### src/rtl/shift_sequencer_if.sv
// ---------------------------------------------------------------------------
// shift_sequencer_if
//
// Command/status handshake between a requester and the shift_sequencer.
// The datapath control lines (decoder/ALU selects and ALU flags) are not part
// of this bundle; they stay plain ports on the sequencer.
//
// Parameters:
//   SELECTIONDECO  register decoder select width
//   COUNTW         shift-count width
//
// Signals:
//   sStart   start request (requester -> sequencer)
//   sDir     0 = shift left, 1 = shift right
//   sSrc     source register index
//   sDst     destination register index (all-ones is illegal)
//   sCount   number of shifts
//   sBusy    sequencer busy (every state except IDLE)
//   sDone    one-cycle completion pulse
//   sErr     sticky error flag, cleared by the next accepted start
//
// Modports:
//   master   the requester side
//   slave    the sequencer side
// ---------------------------------------------------------------------------
interface shift_sequencer_if #(
  parameter int SELECTIONDECO = 3,
  parameter int COUNTW        = 4
);

  logic                     sStart;
  logic                     sDir;
  logic [SELECTIONDECO-1:0] sSrc;
  logic [SELECTIONDECO-1:0] sDst;
  logic [COUNTW-1:0]        sCount;
  logic                     sBusy;
  logic                     sDone;
  logic                     sErr;

  modport master (
    output sStart, sDir, sSrc, sDst, sCount,
    input  sBusy, sDone, sErr
  );

  modport slave (
    input  sStart, sDir, sSrc, sDst, sCount,
    output sBusy, sDone, sErr
  );

endinterface

### src/rtl/shift_sequencer.sv
// ---------------------------------------------------------------------------
// shift_sequencer
//
// Shift-multiply controller for the register-file/ALU datapath. On an
// accepted start it reads a source register, runs it through the ALU shifter
// (left = x2, right = /2) a run-time number of times, writing each partial
// result back into the destination register, and then pulses sDone. Only
// decoder and ALU select lines are driven; the datapath itself is untouched.
//
// State sequence:  IDLE -> LOAD -> (SHIFT -> WRITE)*n -> DONE -> IDLE
//                  IDLE -> LOAD -> WRITE -> DONE           (n = 0, copy)
//                  IDLE -> DONE                            (illegal dst)
//
// Ports:
//   clk        rising-edge clock
//   highRst    synchronous active-high reset
//   cmd        shift_sequencer_if.slave: sStart/sDir/sSrc/sDst/sCount in,
//              sBusy/sDone/sErr out
//   sCarry     ALU carry flag for the current ALU op
//   sOverflow  ALU overflow flag for the current ALU op
//   sSelDecoA  register read select A
//   sSelDecoB  register read select B (always 0)
//   sSelDecoC  register write select (all-ones = no write)
//   sSelAlu    ALU operation code
//
// Build option:
//   SHIFT_SEQ_OVF_ABORT_EN  when defined, a left-shift carry/overflow still
//   completes that iteration's WRITE and then finishes early (destination
//   keeps the partial result). When undefined, all iterations run and only
//   sErr records the event.
// ---------------------------------------------------------------------------
module shift_sequencer #(
  parameter int                      SELECTIONALU  = 3,
  parameter int                      SELECTIONDECO = 3,
  parameter int                      COUNTW        = 4,
  parameter logic [SELECTIONALU-1:0] ALU_PASS      = 3'b000,
  parameter logic [SELECTIONALU-1:0] ALU_SHL       = 3'b100,
  parameter logic [SELECTIONALU-1:0] ALU_SHR       = 3'b101
) (
  input  logic                     clk,
  input  logic                     highRst,
  shift_sequencer_if.slave         cmd,
  input  logic                     sCarry,
  input  logic                     sOverflow,
  output logic [SELECTIONDECO-1:0] sSelDecoA,
  output logic [SELECTIONDECO-1:0] sSelDecoB,
  output logic [SELECTIONDECO-1:0] sSelDecoC,
  output logic [SELECTIONALU-1:0]  sSelAlu
);

  // All-ones write select means "no register is written".
  localparam logic [SELECTIONDECO-1:0] DECO_NONE = '1;
  localparam logic [COUNTW-1:0]        CNT_ONE   = COUNTW'(1);

  typedef enum logic [2:0] {
    ST_IDLE  = 3'd0,
    ST_LOAD  = 3'd1,
    ST_SHIFT = 3'd2,
    ST_WRITE = 3'd3,
    ST_DONE  = 3'd4
  } state_t;

  state_t                   state_q, state_d;
  logic [SELECTIONDECO-1:0] src_q, src_d;
  logic [SELECTIONDECO-1:0] dst_q, dst_d;
  logic                     dir_q, dir_d;
  logic [COUNTW-1:0]        cnt_q, cnt_d;
  logic                     first_q, first_d;
  logic                     err_q, err_d;
`ifdef SHIFT_SEQ_OVF_ABORT_EN
  // Set when the current iteration's shift raised an error; forces the
  // following WRITE to exit straight to DONE.
  logic                     abort_q, abort_d;
`endif

  // Combinational output values before they reach the ports.
  logic [SELECTIONDECO-1:0] sel_a;
  logic [SELECTIONDECO-1:0] sel_c;
  logic [SELECTIONALU-1:0]  sel_alu;
  logic                     busy;
  logic                     done;

  // The first shift reads the source; every later one re-reads the
  // destination, which holds the previous partial result.
  logic [SELECTIONDECO-1:0] shift_a;
  logic [SELECTIONALU-1:0]  shift_alu;
  logic                     copy_op;
  logic                     shift_err;
  logic                     more_shifts;

  assign shift_a   = first_q ? src_q : dst_q;
  assign shift_alu = dir_q ? ALU_SHR : ALU_SHL;
  // A zero count is a plain copy; in WRITE a shift job always has cnt_q >= 1
  // because the decrement only happens on leaving WRITE.
  assign copy_op   = (cnt_q == '0);
  // Only left shifts can lose bits, so flags are ignored on right shifts.
  assign shift_err = ~dir_q & (sCarry | sOverflow);
  // Remaining count after this WRITE's decrement is still non-zero.
  assign more_shifts = (cnt_q > CNT_ONE);

  // -------------------------------------------------------------------------
  // State and datapath-control registers
  // -------------------------------------------------------------------------
  always_ff @(posedge clk) begin
    if (highRst) begin
      state_q <= ST_IDLE;
      src_q   <= '0;
      dst_q   <= '0;
      dir_q   <= 1'b0;
      cnt_q   <= '0;
      first_q <= 1'b0;
      err_q   <= 1'b0;
`ifdef SHIFT_SEQ_OVF_ABORT_EN
      abort_q <= 1'b0;
`endif
    end else begin
      state_q <= state_d;
      src_q   <= src_d;
      dst_q   <= dst_d;
      dir_q   <= dir_d;
      cnt_q   <= cnt_d;
      first_q <= first_d;
      err_q   <= err_d;
`ifdef SHIFT_SEQ_OVF_ABORT_EN
      abort_q <= abort_d;
`endif
    end
  end

  // -------------------------------------------------------------------------
  // Next-state logic and Moore outputs
  // -------------------------------------------------------------------------
  always_comb begin
    state_d = state_q;
    src_d   = src_q;
    dst_d   = dst_q;
    dir_d   = dir_q;
    cnt_d   = cnt_q;
    first_d = first_q;
    err_d   = err_q;
`ifdef SHIFT_SEQ_OVF_ABORT_EN
    abort_d = abort_q;
`endif

    sel_a   = '0;
    sel_c   = DECO_NONE;
    sel_alu = ALU_PASS;
    busy    = 1'b1;
    done    = 1'b0;

    unique case (state_q)
      ST_IDLE: begin
        busy = 1'b0;
        if (cmd.sStart) begin
          src_d   = cmd.sSrc;
          dst_d   = cmd.sDst;
          dir_d   = cmd.sDir;
          cnt_d   = cmd.sCount;
          first_d = 1'b1;
          err_d   = 1'b0;
`ifdef SHIFT_SEQ_OVF_ABORT_EN
          abort_d = 1'b0;
`endif
          // An all-ones destination would collide with "no write": refuse
          // the job and report it without touching the register file.
          if (cmd.sDst == DECO_NONE) begin
            err_d   = 1'b1;
            state_d = ST_DONE;
          end else begin
            state_d = ST_LOAD;
          end
        end
      end

      ST_LOAD: begin
        sel_a   = src_q;
        state_d = copy_op ? ST_WRITE : ST_SHIFT;
      end

      ST_SHIFT: begin
        sel_a   = shift_a;
        sel_alu = shift_alu;
        // Flags belong to the ALU op presented in this cycle, so they are
        // captured on the SHIFT -> WRITE edge.
        if (shift_err) begin
          err_d = 1'b1;
`ifdef SHIFT_SEQ_OVF_ABORT_EN
          abort_d = 1'b1;
`endif
        end
        state_d = ST_WRITE;
      end

      ST_WRITE: begin
        // Keep A/ALU identical to the previous cycle so the written value is
        // the result the ALU has been computing.
        if (copy_op) begin
          sel_a   = src_q;
          sel_alu = ALU_PASS;
        end else begin
          sel_a   = shift_a;
          sel_alu = shift_alu;
          cnt_d   = cnt_q - CNT_ONE;
        end
        sel_c   = dst_q;
        first_d = 1'b0;
`ifdef SHIFT_SEQ_OVF_ABORT_EN
        if (more_shifts && !abort_q) begin
          state_d = ST_SHIFT;
        end else begin
          state_d = ST_DONE;
        end
`else
        if (more_shifts) begin
          state_d = ST_SHIFT;
        end else begin
          state_d = ST_DONE;
        end
`endif
      end

      ST_DONE: begin
        done    = 1'b1;
        state_d = ST_IDLE;
      end

      default: begin
        state_d = ST_IDLE;
      end
    endcase
  end

  assign sSelDecoA = sel_a;
  assign sSelDecoB = '0;
  assign sSelDecoC = sel_c;
  assign sSelAlu   = sel_alu;

  assign cmd.sBusy = busy;
  assign cmd.sDone = done;
  assign cmd.sErr  = err_q;

endmodule

### src/flat_wrapper.sv
// flat-port wrapper written by rule: the top's interface ports become plain ports
module shift_sequencer_flat 
#(
  parameter int                      SELECTIONALU  = 3,
  parameter int                      SELECTIONDECO = 3,
  parameter int                      COUNTW        = 4,
  parameter logic [SELECTIONALU-1:0] ALU_PASS      = 3'b000,
  parameter logic [SELECTIONALU-1:0] ALU_SHL       = 3'b100,
  parameter logic [SELECTIONALU-1:0] ALU_SHR       = 3'b101
)
  (clk, highRst, sCarry, sOverflow, sSelDecoA, sSelDecoB, sSelDecoC, sSelAlu, cmd_sStart, cmd_sDir, cmd_sSrc, cmd_sDst, cmd_sCount, cmd_sBusy, cmd_sDone, cmd_sErr);
  shift_sequencer_if #(.SELECTIONDECO(SELECTIONDECO), .COUNTW(COUNTW)) cmd_i ();
  input  logic clk;
  input  logic highRst;
  input  logic sCarry;
  input  logic sOverflow;
  output logic [SELECTIONDECO-1:0] sSelDecoA;
  output logic [SELECTIONDECO-1:0] sSelDecoB;
  output logic [SELECTIONDECO-1:0] sSelDecoC;
  output logic [SELECTIONALU-1:0] sSelAlu;
  input wire logic [$bits(cmd_i.sStart)-1:0] cmd_sStart;
  input wire logic [$bits(cmd_i.sDir)-1:0] cmd_sDir;
  input wire logic [$bits(cmd_i.sSrc)-1:0] cmd_sSrc;
  input wire logic [$bits(cmd_i.sDst)-1:0] cmd_sDst;
  input wire logic [$bits(cmd_i.sCount)-1:0] cmd_sCount;
  output wire logic [$bits(cmd_i.sBusy)-1:0] cmd_sBusy;
  output wire logic [$bits(cmd_i.sDone)-1:0] cmd_sDone;
  output wire logic [$bits(cmd_i.sErr)-1:0] cmd_sErr;
  assign cmd_i.sStart = cmd_sStart;
  assign cmd_i.sDir = cmd_sDir;
  assign cmd_i.sSrc = cmd_sSrc;
  assign cmd_i.sDst = cmd_sDst;
  assign cmd_i.sCount = cmd_sCount;
  assign cmd_sBusy = cmd_i.sBusy;
  assign cmd_sDone = cmd_i.sDone;
  assign cmd_sErr = cmd_i.sErr;
  shift_sequencer #(.SELECTIONALU(SELECTIONALU), .SELECTIONDECO(SELECTIONDECO), .COUNTW(COUNTW), .ALU_PASS(ALU_PASS), .ALU_SHL(ALU_SHL), .ALU_SHR(ALU_SHR)) u_core (.clk(clk), .highRst(highRst), .cmd(cmd_i), .sCarry(sCarry), .sOverflow(sOverflow), .sSelDecoA(sSelDecoA), .sSelDecoB(sSelDecoB), .sSelDecoC(sSelDecoC), .sSelAlu(sSelAlu));
endmodule
### config.mk
export PLATFORM = ihp-sg13g2
export DESIGN_NAME = shift_sequencer_flat
export DESIGN_NICKNAME = d
export VERILOG_FILES = /design/src/rtl/shift_sequencer_if.sv /design/src/rtl/shift_sequencer.sv /design/src/flat_wrapper.sv
export SDC_FILE = /design/constraint.sdc
export NUM_CORES = 1
export LEC_CHECK = 0
export ABC_CLOCK_PERIOD_IN_PS = 2300
export BUFFER_PORTS_ARGS = -buffer_cell sg13g2_buf_2
export CORE_MARGIN = 24
export CORE_UTILIZATION = 45
export CTS_CLUSTER_DIAMETER = 100
export CTS_CLUSTER_SIZE = 6
export DETAILED_ROUTE_END_ITERATION = 6
export GPL_ROUTABILITY_DRIVEN = 1
export GPL_TIMING_DRIVEN = 0
export PLACE_DENSITY = 0.7
export SYNTH_ARGS = -nofsm -noshare
export SYNTH_HDL_FRONTEND = slang
export SYNTH_SLANG_ARGS = --single-unit
### constraint.sdc
create_clock -name clk -period 2.3 [get_ports clk]
set_input_delay 0.23 -clock clk [delete_from_list [all_inputs] [get_ports clk]]
set_output_delay 0.23 -clock clk [all_outputs]
set_load 0.01 [all_outputs]
==> results.yml, run 1 <==
worst_setup_path:
  rr_worst_depth: 8
  critPathMostFrequentCell: "o21ai_1"
  slowest_stage: "dfrbpq_1"
  cp_data_arrival_time_ps: 1280
  crit_fanout: 8
  rrSetupSlack_ps: 940
  startpoint_type: "register"
  path_delay_family: "buffers and inverters"
  crit_buf_inv: 4
  cpPeakStageDelay_ps: 190
  crit_start: "u_core.state_q[2]"
  r2r_start: "u_core.state_q[2]"
  worst-path-stages: 8
  endpoint: "sSelDecoA[0]"
  endpoint_kind: "primary output"
  crit_chain: "buf_8 > buf_1 > nand3b_1 > buf_4 > nor2_2 > o21ai_1 > o21ai_1 > buf_2"
  path_class: "register to primary output"
  r2r-end: "u_core.cnt_q[3]"
  required_ps: 2070
clocking:
  clk_pin_slew_worst_paths_ps: 50
  cts_resized: 0
  cts_made_buffers: 5
  cts_setup_buffers: 0
  cts_tree: "built"
  postCtsHoldBufs: 0
  cts_root_buf: "buf_2"
  clock_sinks: 16
  cts_max_path_buffers: 2
  worstSkewPairLatency_ps: 190
  cts-htree-levels: 2
die:
  die_w_um: 112.7
  tapcell.inserted: 0
  initial_core_util_pct: 48.37
  die_height_um: 112.7
  rows: 16
  die_area_sq_mm: 0.01269
  pin_count: 31
  fp.coreArea_sq_mm: 0.003890
logic_synthesis:
  synth_comb_area_leader: "simple AND/OR/NAND/NOR gates"
  postSynthAreaPerCell_sq_um: 14.25
  ys_seq_area_share_pct: 41.66
  synth_simple_gate_area_share_pct: 27.87
  synthMuxAreaShare_pct: 0
  synth_area_leaders: "dfrbpq_1 (42%), nand2_1 (7.3%), o21ai_1 (6.8%)"
  ys_types: 29
  ys_seq_elements: 16
  synth_compound_area_share_pct: 19.48
  synth_area_leader_cell: "dfrbpq_1"
  yosys_warnings: 1
  syn_inst: 132
  syn_area_sq_mm: 0.001882
  synth.top_cell.area_share_pct: 41.66
  synth_xor_area_share_pct: 0
drt:
  wl_metal3_mm: 1.821
  wl_per_cell_um: 21.31
  drt_first_pass_iters: 4
  top_layer: "Metal4"
  wl_mm: 3.942
  dr_wl_metal4_um: 111
  via_count: 1005
  metal2Wirelength_mm: 2.009
  drc: 0
  ant_nets: 0
  drt_iter0_markers: 74
  vias_per_cell: 5.432
timing:
  timing.fmax_mhz: 660.4
  tightest_slew_ps: 269.5
  fin_worst_skew_ps: 7.125
  finalSetupTns_ps: 0
  hold_violations: 0
  fin_crit_ps: 1514
  slew_viol_final: 0
  rsz0062_at_grt: "no"
  drv_fanout: 0
  finalSetupViolCount: 0
  fin_crit_sh_pct: 65.84
  slew_headroom_pct: 89.25
final_layout:
  synthToLayoutAreaGrowth_pct: 23.34
  num_antenna_cells: 0
  mostFrequentLayoutCell: "buf_2"
  nNetsFinal: 203
  utilization_pct: 59.65
  layout_common_cells: "buf_2 (31), nand2_1 (19), dfrbpq_1 (16), tiehi (16), o21ai_1 (14)"
  drive_gt1_share_pct: 22.70
place:
  place_hpwl_mm: 3.267
  port_buffers: 25
  routabilityCongestion: 0.5224
power_and_ir_drop:
  vdd_drop_max_v: 0.002535
  p_leak_nw: 102.1
  powerDensity_mw_per_mm2: 296.3
outcome:
  status: "finished, final reports clean"
grt:
  grt_max_degree: 9
  antenna_found_initial: 0
  grt.total_usage_pct: 4.618
  grt_pass1_wl_mm: 6.192
  overflow: 0
  first_global_vias: 1047
worst_hold_path:
  min_path_type: "primary input to register"
job:
  cap_violations: 0
-- synth_stat cells --
cell / count
nand2_1: 19
dfrbpq_1: 16
o21ai_1: 14
a21oi_1: 13
inv_1: 10
nor2_1: 7
buf_1: 6
nand2b_1: 6
nor2b_1: 6
a221oi_1: 5
a21o_1: 3
buf_8: 3
nor4_1: 3
or4_1: 3
and2_1: 2
and3_1: 2
or2_2: 2
a22oi_1: 1
and2_2: 1
buf_2: 1
buf_4: 1
nand2_2: 1
nand2b_2: 1
nand3b_1: 1
nor2_2: 1
nor3_1: 1
nor3_2: 1
tiehi: 1
tielo: 1
-- per-layer routing --
| metal | up-vias | global-route usage (%) |
|---|---|---|
| Metal2 | 438 | 10.93 |
| Metal5 | - | 0 |
| Metal3 | 25 | 7.880 |
| Metal4 | 0 | 0 |
| Metal1 | 542 | - |
-- cells by family (layout without fill, tap and decap cells) --
group / after synthesis / after routing
other: 2 / 20
AOI/OAI and AO/OA: 36 / 36
and+or+nand+nor: 57 / 57
buffers and inverters: 21 / 56
DFF: 16 / 16
-- worst reg2reg max path: stages (launching register included) --
cell and delay (ps):
dfrbpq_1 190, buf_8 70, buf_1 130, nor3_2 200, and2_2 180, buf_8 80
buf_1 190, o21ai_1 90, a221oi_1 90
-- area by class of cell --
class	count	area [sq um]
timing repair buffer	30	263.1
buffer	11	137.9
fill	246	1569
sequential	16	783.8
tie	20	145.2
clock buffer	5	45.36
multi-input combinational	93	890.9
inverter	10	54.43
-- sequential cells by signal (all words and copies together) (netlist names) --
| name | cells |
|---|---|
| u_core.first_q | 1 |
| u_core.state_q | 3 |
| u_core.src_q | 3 |
| u_core.cmd.sErr | 1 |
| u_core.cnt_q | 4 |
| u_core.dst_q | 3 |
| u_core.dir_q | 1 |
-- power breakdown --
part	internal [W]	switching, W
clock	0.0000430	0.0000610
combinational	0.0000675	0.0000817
sequential	0.000415	0.0000194
-- worst min-delay path by stage --
stage,start,endpoint,slack (ps),cells past startpoint
2_1_floorplan,u_core.src_q[0],u_core.src_q[0],280,2
3_3_place_gp,u_core.first_q,u_core.first_q,290,2
3_5_place_dp,u_core.first_q,u_core.first_q,290,2
4_1_cts,cmd_sSrc[2],u_core.src_q[2],200,3
5_1_grt,cmd_sSrc[2],u_core.src_q[2],190,3
6_report,cmd_sDst[0],u_core.dst_q[0],220,3
-- metrics by stage --
stage          worst slack [ps]  std cells  area, sq um  power (W)  hold WS [ps]
2_1_floorplan              1299        150         2012  0.0005362         275.5
3_3_place_gp               1122        175         2239  0.0005798         286.5
3_5_place_dp              956.2        180         2275  0.0005878         293.8
4_1_cts                   771.8        185         2321  0.0006924         203.7
5_1_grt                   676.4        185         2321  0.0007255         190.3
6_report                  785.7        185         2321  0.0006876         215.9
(Power assumes the default switching activity.)
==> inputs of run 2 (changes only) <==
--- a/config.mk
+++ b/config.mk
@@ -5,7 +5,8 @@
 export SDC_FILE = /design/constraint.sdc
 export NUM_CORES = 1
 export LEC_CHECK = 0
-export ABC_CLOCK_PERIOD_IN_PS = 2300
+export ABC_AREA = 1
+export ABC_CLOCK_PERIOD_IN_PS = 1600
 export BUFFER_PORTS_ARGS = -buffer_cell sg13g2_buf_2
 export CORE_MARGIN = 24
 export CORE_UTILIZATION = 45
==> constraint.sdc (replaced) <==
create_clock -name clk -period 1.6 [get_ports clk]
set_input_delay 0.16 -clock clk [delete_from_list [all_inputs] [get_ports clk]]
set_output_delay 0.16 -clock clk [all_outputs]
set_load 0.01 [all_outputs]
==> results.yml, run 2 <==
drt:
  drt_first_pass_iters: 4
  drc: 0
  drt_iter0_markers: 32
  wl_mm: 3.976
  vias_per_cell: 5.216
  via_count: 1012
  wl_per_cell_um: 20.49
  ant_nets: 0
die:
  tapcell.inserted: 0
  die_area_sq_mm: 0.01260
  die_w_um: 112.3
  die_height_um: 112.3
  rows: 16
  fp.coreArea_sq_mm: 0.003861
  pin_count: 31
  initial_core_util_pct: 48.12
logic_synthesis:
  synth_common_cells: "nand2_1 (31), dfrbpq_1 (16), nor2_1 (14)"
  syn_inst: 143
  syn_area_sq_mm: 0.001858
  yosys_warnings: 1
  synth_area_leaders: "dfrbpq_1 (42%), nand2_1 (12%), a21oi_1 (5.9%)"
  postSynthAreaPerCell_sq_um: 12.99
  synth_area_leader_cell: "dfrbpq_1"
  synth_xor_area_share_pct: 1.563
  synthMuxAreaShare_pct: 0
  yosysMostFrequentCell: "nand2_1"
  ys_seq_area_share_pct: 42.19
  yosys_most_used_dff: "dfrbpq_1"
  synth_comb_area_leader: "simple AND/OR/NAND/NOR gates"
  synth_simple_gate_area_share_pct: 34.67
  ys_seq_elements: 16
  synth.top_cell.area_share_pct: 42.19
  synth_compound_area_share_pct: 12.30
  ys_types: 25
power_and_ir_drop:
  swShare_pct: 32.90
  switchingPower_w: 0.0004975
  internal_power_w: 0.001014
  p_leak_nw: 105.4
  powerDensity_mw_per_mm2: 661.9
  vdd_drop_max_v: 0.003332
  clock_power_share_pct: 10.2
  seq_power_share_pct: 52.0
  combPwrFrac_pct: 37.8
worst_hold_path:
  min_path_type: "primary input to register"
  whs_path_depth: 2
clocking:
  worstSkewPairLatency_ps: 190
  cts_made_buffers: 5
  postCtsHoldBufs: 0
  cts_max_path_buffers: 2
  clk_pin_slew_worst_paths_ps: 50
  clock_sinks: 16
  cts-htree-levels: 2
  cts_tree: "built"
  cts_resized: 0
  cts_root_buf: "buf_2"
  cts_setup_buffers: 0
worst_setup_path:
  endpoint_kind: "primary output"
  cpPeakStageDelay_ps: 280
  slowest_stage: "dfrbpq_1"
  crit_fanout: 6
  required_ps: 1440
  rr_worst_depth: 7
  path_class: "register to primary output"
  crit_chain: "inv_4 > nor3_1 > inv_1 > nand2_2 > nand2_1 > nand2_1 > buf_2"
  startpoint_type: "register"
  cp_data_arrival_time_ps: 1170
  critPathMostFrequentCell: "nand2_1"
final_layout:
  drive_gt1_share_pct: 23.71
  synthToLayoutAreaGrowth_pct: 22.95
  layout_common_cells: "nand2_1 (31), buf_2 (31), dfrbpq_1 (16), tiehi (16), nor2_1 (14)"
  finalNonFillerCells: 194
  largest_register_ff_count: 4
  num_antenna_cells: 0
  fillCellCount: 237
  nNetsFinal: 212
  top_register: "u_core.cnt_q"
timing:
  tightest_slew_ps: 312.1
  drv_fanout: 0
  fin_crit_ps: 1330
  fin_worst_skew_ps: 7.809
  fin_crit_sh_pct: 83.15
  finalSetupViolCount: 0
  slew_headroom_pct: 87.55
  hold_violations: 0
  rsz0062_at_grt: "no"
  finalSetupTns_ps: 0
  slew_viol_final: 0
  timing.fmax_mhz: 751.7
place:
  port_buffers: 26
  place_hpwl_mm: 3.269
  routabilityCongestion: 0.5200
  dp.cells: 189
grt:
  grt.total_usage_pct: 4.780
  grt_pass1_wl_mm: 6.300
  grt_most_used_layer: "Metal2"
  grt_max_degree: 9
  metal2_usage_pct: 12.67
  use_metal3_pct: 7.133
  metal4_usage_pct: 0
  overflow: 0
  antenna_found_initial: 0
  first_global_vias: 1029
outcome:
  status: "finished, final reports clean"
job:
  cap_violations: 0
==> run 2: cell types whose count changed in the layout (fill, tap and decap cells not counted), moves of 4 or more <==
cell      before  now
a221oi_1       5    0
nand2_2        1    6
nor2_1         7   14
nor3_1         1    5
nand2_1       19   31
nand2b_1       6    1
==> run 2: final timing paths <==
check / slack, ps / endpoint / start
max: 270 / sSelDecoA[1] / u_core.state_q[1]
min: 110 / u_core.first_q / highRst
max reg2reg: 440 / u_core.cnt_q[1] / u_core.state_q[0]
min reg2reg: 320 / u_core.dst_q[1] / u_core.dst_q[1]
==> run 2: cell type report <==
class	instances	area (sq um)	share of cell area (%)
Clock buffer	5	45.36	1.986
Inverter	16	99.79	4.369
Multi-Input combinational cell	102	901.8	39.48
Sequential cell	16	783.8	34.31
Tie cell	20	145.2	6.354
Buffer	7	58.06	2.542
Timing Repair Buffer	28	250.4	10.96
==> run 2: routing by layer <==
layer / vias to the layer above / routed length [um] / share of wire (%)
Metal5: - / 0 / 0
Metal4: 0 / 78 / 2.0
Metal3: 16 / 1740 / 44
Metal2: 451 / 2157 / 54
Metal1: 545 / - / -
==> run 2: power groups by stage <==
| stage | Sequential (W) | Combinational, W | Clock [W] |
|---|---|---|---|
| detailed placement | 0.000794 | 0.000572 | 0 |
| CTS | 0.000786 | 0.000575 | 0.000156 |
| floorplan | 0.000777 | 0.000407 | 0 |
| global placement | 0.000789 | 0.000544 | 0 |
| global route | 0.000800 | 0.000650 | 0.000179 |
| finish | 0.000787 | 0.000571 | 0.000154 |
==> run 2: cells by family (layout without fill, tap and decap cells) <==
family / after synthesis / in the layout
simple gates: 75 / 75
other cells: 2 / 20
compound gates: 25 / 25
xor+xnor: 2 / 2
flops: 16 / 16
buf+inv: 23 / 56
==> run 2: worst max-delay path, delay by kind of cell, from the launching register on <==
family                 cells  cell delay, ps
and+or+nand+nor            4             440
DFF                        1             280
buffers and inverters      3             260
==> run 2: through the flow <==
step / hold WS [ps] / cell area (sq um) / power, W / worst slack [ps] / util (%)
6_report: 113.4 / 2284 / 0.001512 / 269.7 / 59.16
5_1_grt: 92.07 / 2284 / 0.001629 / 119.5 / 59.16
3_3_place_gp: 291.5 / 2224 / 0.001334 / 519.8 / 57.61
2_1_floorplan: 212.7 / 1989 / 0.001184 / 712.5 / -
3_5_place_dp: 302.8 / 2239 / 0.001366 / 455.0 / 57.99
4_1_cts: 110.4 / 2284 / 0.001517 / 271.8 / 59.16
==> inputs of run 3 (changes only) <==
--- a/config.mk
+++ b/config.mk
@@ -6,7 +6,7 @@
 export NUM_CORES = 1
 export LEC_CHECK = 0
 export ABC_AREA = 1
-export ABC_CLOCK_PERIOD_IN_PS = 1600
+export ABC_CLOCK_PERIOD_IN_PS = 1210
 export BUFFER_PORTS_ARGS = -buffer_cell sg13g2_buf_2
 export CORE_MARGIN = 24
 export CORE_UTILIZATION = 45
@@ -15,7 +15,7 @@
 export DETAILED_ROUTE_END_ITERATION = 6
 export GPL_ROUTABILITY_DRIVEN = 1
 export GPL_TIMING_DRIVEN = 0
-export PLACE_DENSITY = 0.7
+export PLACE_DENSITY = 0.73
 export SYNTH_ARGS = -nofsm -noshare
 export SYNTH_HDL_FRONTEND = slang
 export SYNTH_SLANG_ARGS = --single-unit
==> constraint.sdc (replaced) <==
create_clock -name clk -period 1.21 [get_ports clk]
set_input_delay 0.121 -clock clk [delete_from_list [all_inputs] [get_ports clk]]
set_output_delay 0.121 -clock clk [all_outputs]
set_load 0.01 [all_outputs]
==> results.yml, run 3 (synthesis results as in run 2) <==
clocking:
  cts_max_path_buffers: 2
  clk_pin_slew_worst_paths_ps: 50
  cts_root_buf: "buf_2"
  worstSkewPairLatency_ps: 190
  cts_tree: "built"
  cts-htree-levels: 2
  cts_made_buffers: 5
  clock_sinks: 16
die:
  die_height_um: 112.3
  initial_core_util_pct: 48.12
  fp.coreArea_sq_mm: 0.003861
  pin_count: 31
  tapcell.inserted: 0
  rows: 16
  die_w_um: 112.3
  die_area_sq_mm: 0.01260
worst_setup_path:
  r2r_start: "u_core.state_q[0]"
  startpoint_type: "register"
  crit_buf_inv: 3
  path_class: "register to primary output"
  r2r-end: "u_core.cnt_q[1]"
  required_ps: 1090
  crit_chain: "inv_4 > nand2_2 > nor2_2 > nand2_2 > buf_1 > a21oi_1 > buf_2"
  endpoint_kind: "primary output"
  crit_fanout: 4
  rrSetupSlack_ps: 130
  cpPeakStageDelay_ps: 220
  path_delay_family: "simple AND/OR/NAND/NOR gates"
  slowest_stage: "dfrbpq_2"
  critPathMostFrequentCell: "nand2_2"
  rr_worst_depth: 7
  cp_data_arrival_time_ps: 1000
final_layout:
  top_register: "u_core.cnt_q"
  synthToLayoutAreaGrowth_pct: 26.07
  largest_register_ff_count: 4
  fillCellCount: 224
  nNetsFinal: 217
  drive_gt1_share_pct: 26.13
  utilization_pct: 60.67
  final_cell_area_sq_mm: 0.002342
  layout_common_cells: "buf_2 (31), nand2_1 (30), tiehi (16)"
  num_antenna_cells: 0
  mostFrequentLayoutCell: "buf_2"
power_and_ir_drop:
  seq_power_share_pct: 51.3
  combPwrFrac_pct: 38.7
  switchingPower_w: 0.0006861
  vdd_drop_max_v: 0.006392
  swShare_pct: 33.52
  p_leak_nw: 104.9
  clock_power_share_pct: 9.9
  internal_power_w: 0.001361
  power_w: 0.002047
  powerDensity_mw_per_mm2: 873.9
grt:
  grt.total_usage_pct: 4.631
  antenna_found_initial: 0
  first_global_vias: 998
  grt_max_degree: 9
  overflow: 0
  grt_pass1_wl_mm: 6.213
timing:
  hold_violations: 0
  slew_headroom_pct: 92.23
  fin_crit_ps: 1125
  fin_crit_sh_pct: 92.98
  fin_worst_skew_ps: 10.61
  drv_fanout: 0
  finalSetupTns_ps: 0
  rsz0062_at_grt: "yes"
  finalSetupViolCount: 0
  tightest_slew_ps: 194.8
  timing.fmax_mhz: 888.8
  slew_viol_final: 0
drt:
  drc: 0
  dr_wl_metal4_um: 184
  via_count: 1013
  ant_nets: 0
  drt_first_pass_iters: 4
  wl_per_cell_um: 20.44
  wl_mm: 4.067
  wl_metal3_mm: 1.695
  metal2Wirelength_mm: 2.184
  vias_per_cell: 5.090
  drt_iter0_markers: 102
outcome:
  status: "finished, final reports clean"
place:
  place_area_sq_mm: 0.002239
  place_hpwl_mm: 3.309
  port_buffers: 26
  routabilityCongestion: 0.4956
worst_hold_path:
  min_to: "u_core.first_q"
  min_path_type: "primary input to register"
  whs_path_depth: 2
  hold_start: "highRst"
job:
  cap_violations: 0
==> run 3: power groups by stage <==
stage	clock (W)	sequential (W)	combinational (W)
floorplan	0	0.00103	0.000538
global placement	0	0.00104	0.000719
detailed placement	0	0.00105	0.000761
CTS	0.000206	0.00104	0.000772
global route	0.000231	0.00107	0.000889
finish	0.000203	0.00105	0.000793
==> run 3: worst max path at each step <==
stage	start	end	slack [ps]	depth (start not counted)
after CTS	u_core.state_q[0]	sSelDecoA[1]	4	7
after global routing	u_core.state_q[0]	sSelAlu[0]	-2	6
after floorplan	u_core.state_q[1]	sSelDecoA[0]	360	6
final	u_core.state_q[2]	sSelAlu[0]	80	7
after global placement	u_core.state_q[1]	sSelDecoA[1]	190	7
after detailed placement	u_core.state_q[1]	sSelDecoA[1]	130	7
==> run 3: repair_timing <==
item	in CTS	in global routing
hold endpoints to repair	0	0
resized for setup	1	5
setup endpoints to repair	4	7
pin swaps	1	1
setup buffers	2	3
hold buffers	0	0
==> run 3: per-layer routing <==
| layer | global-route usage, % | share of wire, % |
|---|---|---|
| Metal2 | 12.29 | 54 |
| Metal4 | 0 | 4.5 |
| Metal5 | 0 | 0.049 |
| Metal3 | 6.902 | 42 |
==> run 3: area by class of cell <==
type	count	area (sq um)	share of cell area (%)
clock buffer	5	45.36	1.936
multi-input combinational	102	918.1	39.19
buffer	7	58.06	2.479
timing repair buffer	33	286.7	12.24
sequential	16	789.3	33.69
inverter	16	99.79	4.260
tie	20	145.2	6.197
==> run 3: per-stage QoR <==
step                      setup slack [ps]  std cells  hold WS, ps
final                                84.93        199        78.73
after global routing                -2.219        199        67.84
after CTS                            3.770        196        74.80
after detailed placement             125.1        189        272.3
after global placement               193.1        187        269.7
after floorplan                      361.5        161        173.7
==> run 3: worst reg2reg max path, stage delays in order, from the launching register on <==
cell	delay (ps)
dfrbpq_2	230
nor3_2	160
nand2_2	140
buf_4	120
buf_1	140
nand3b_1	80
nand2_1	50
nor2_1	50
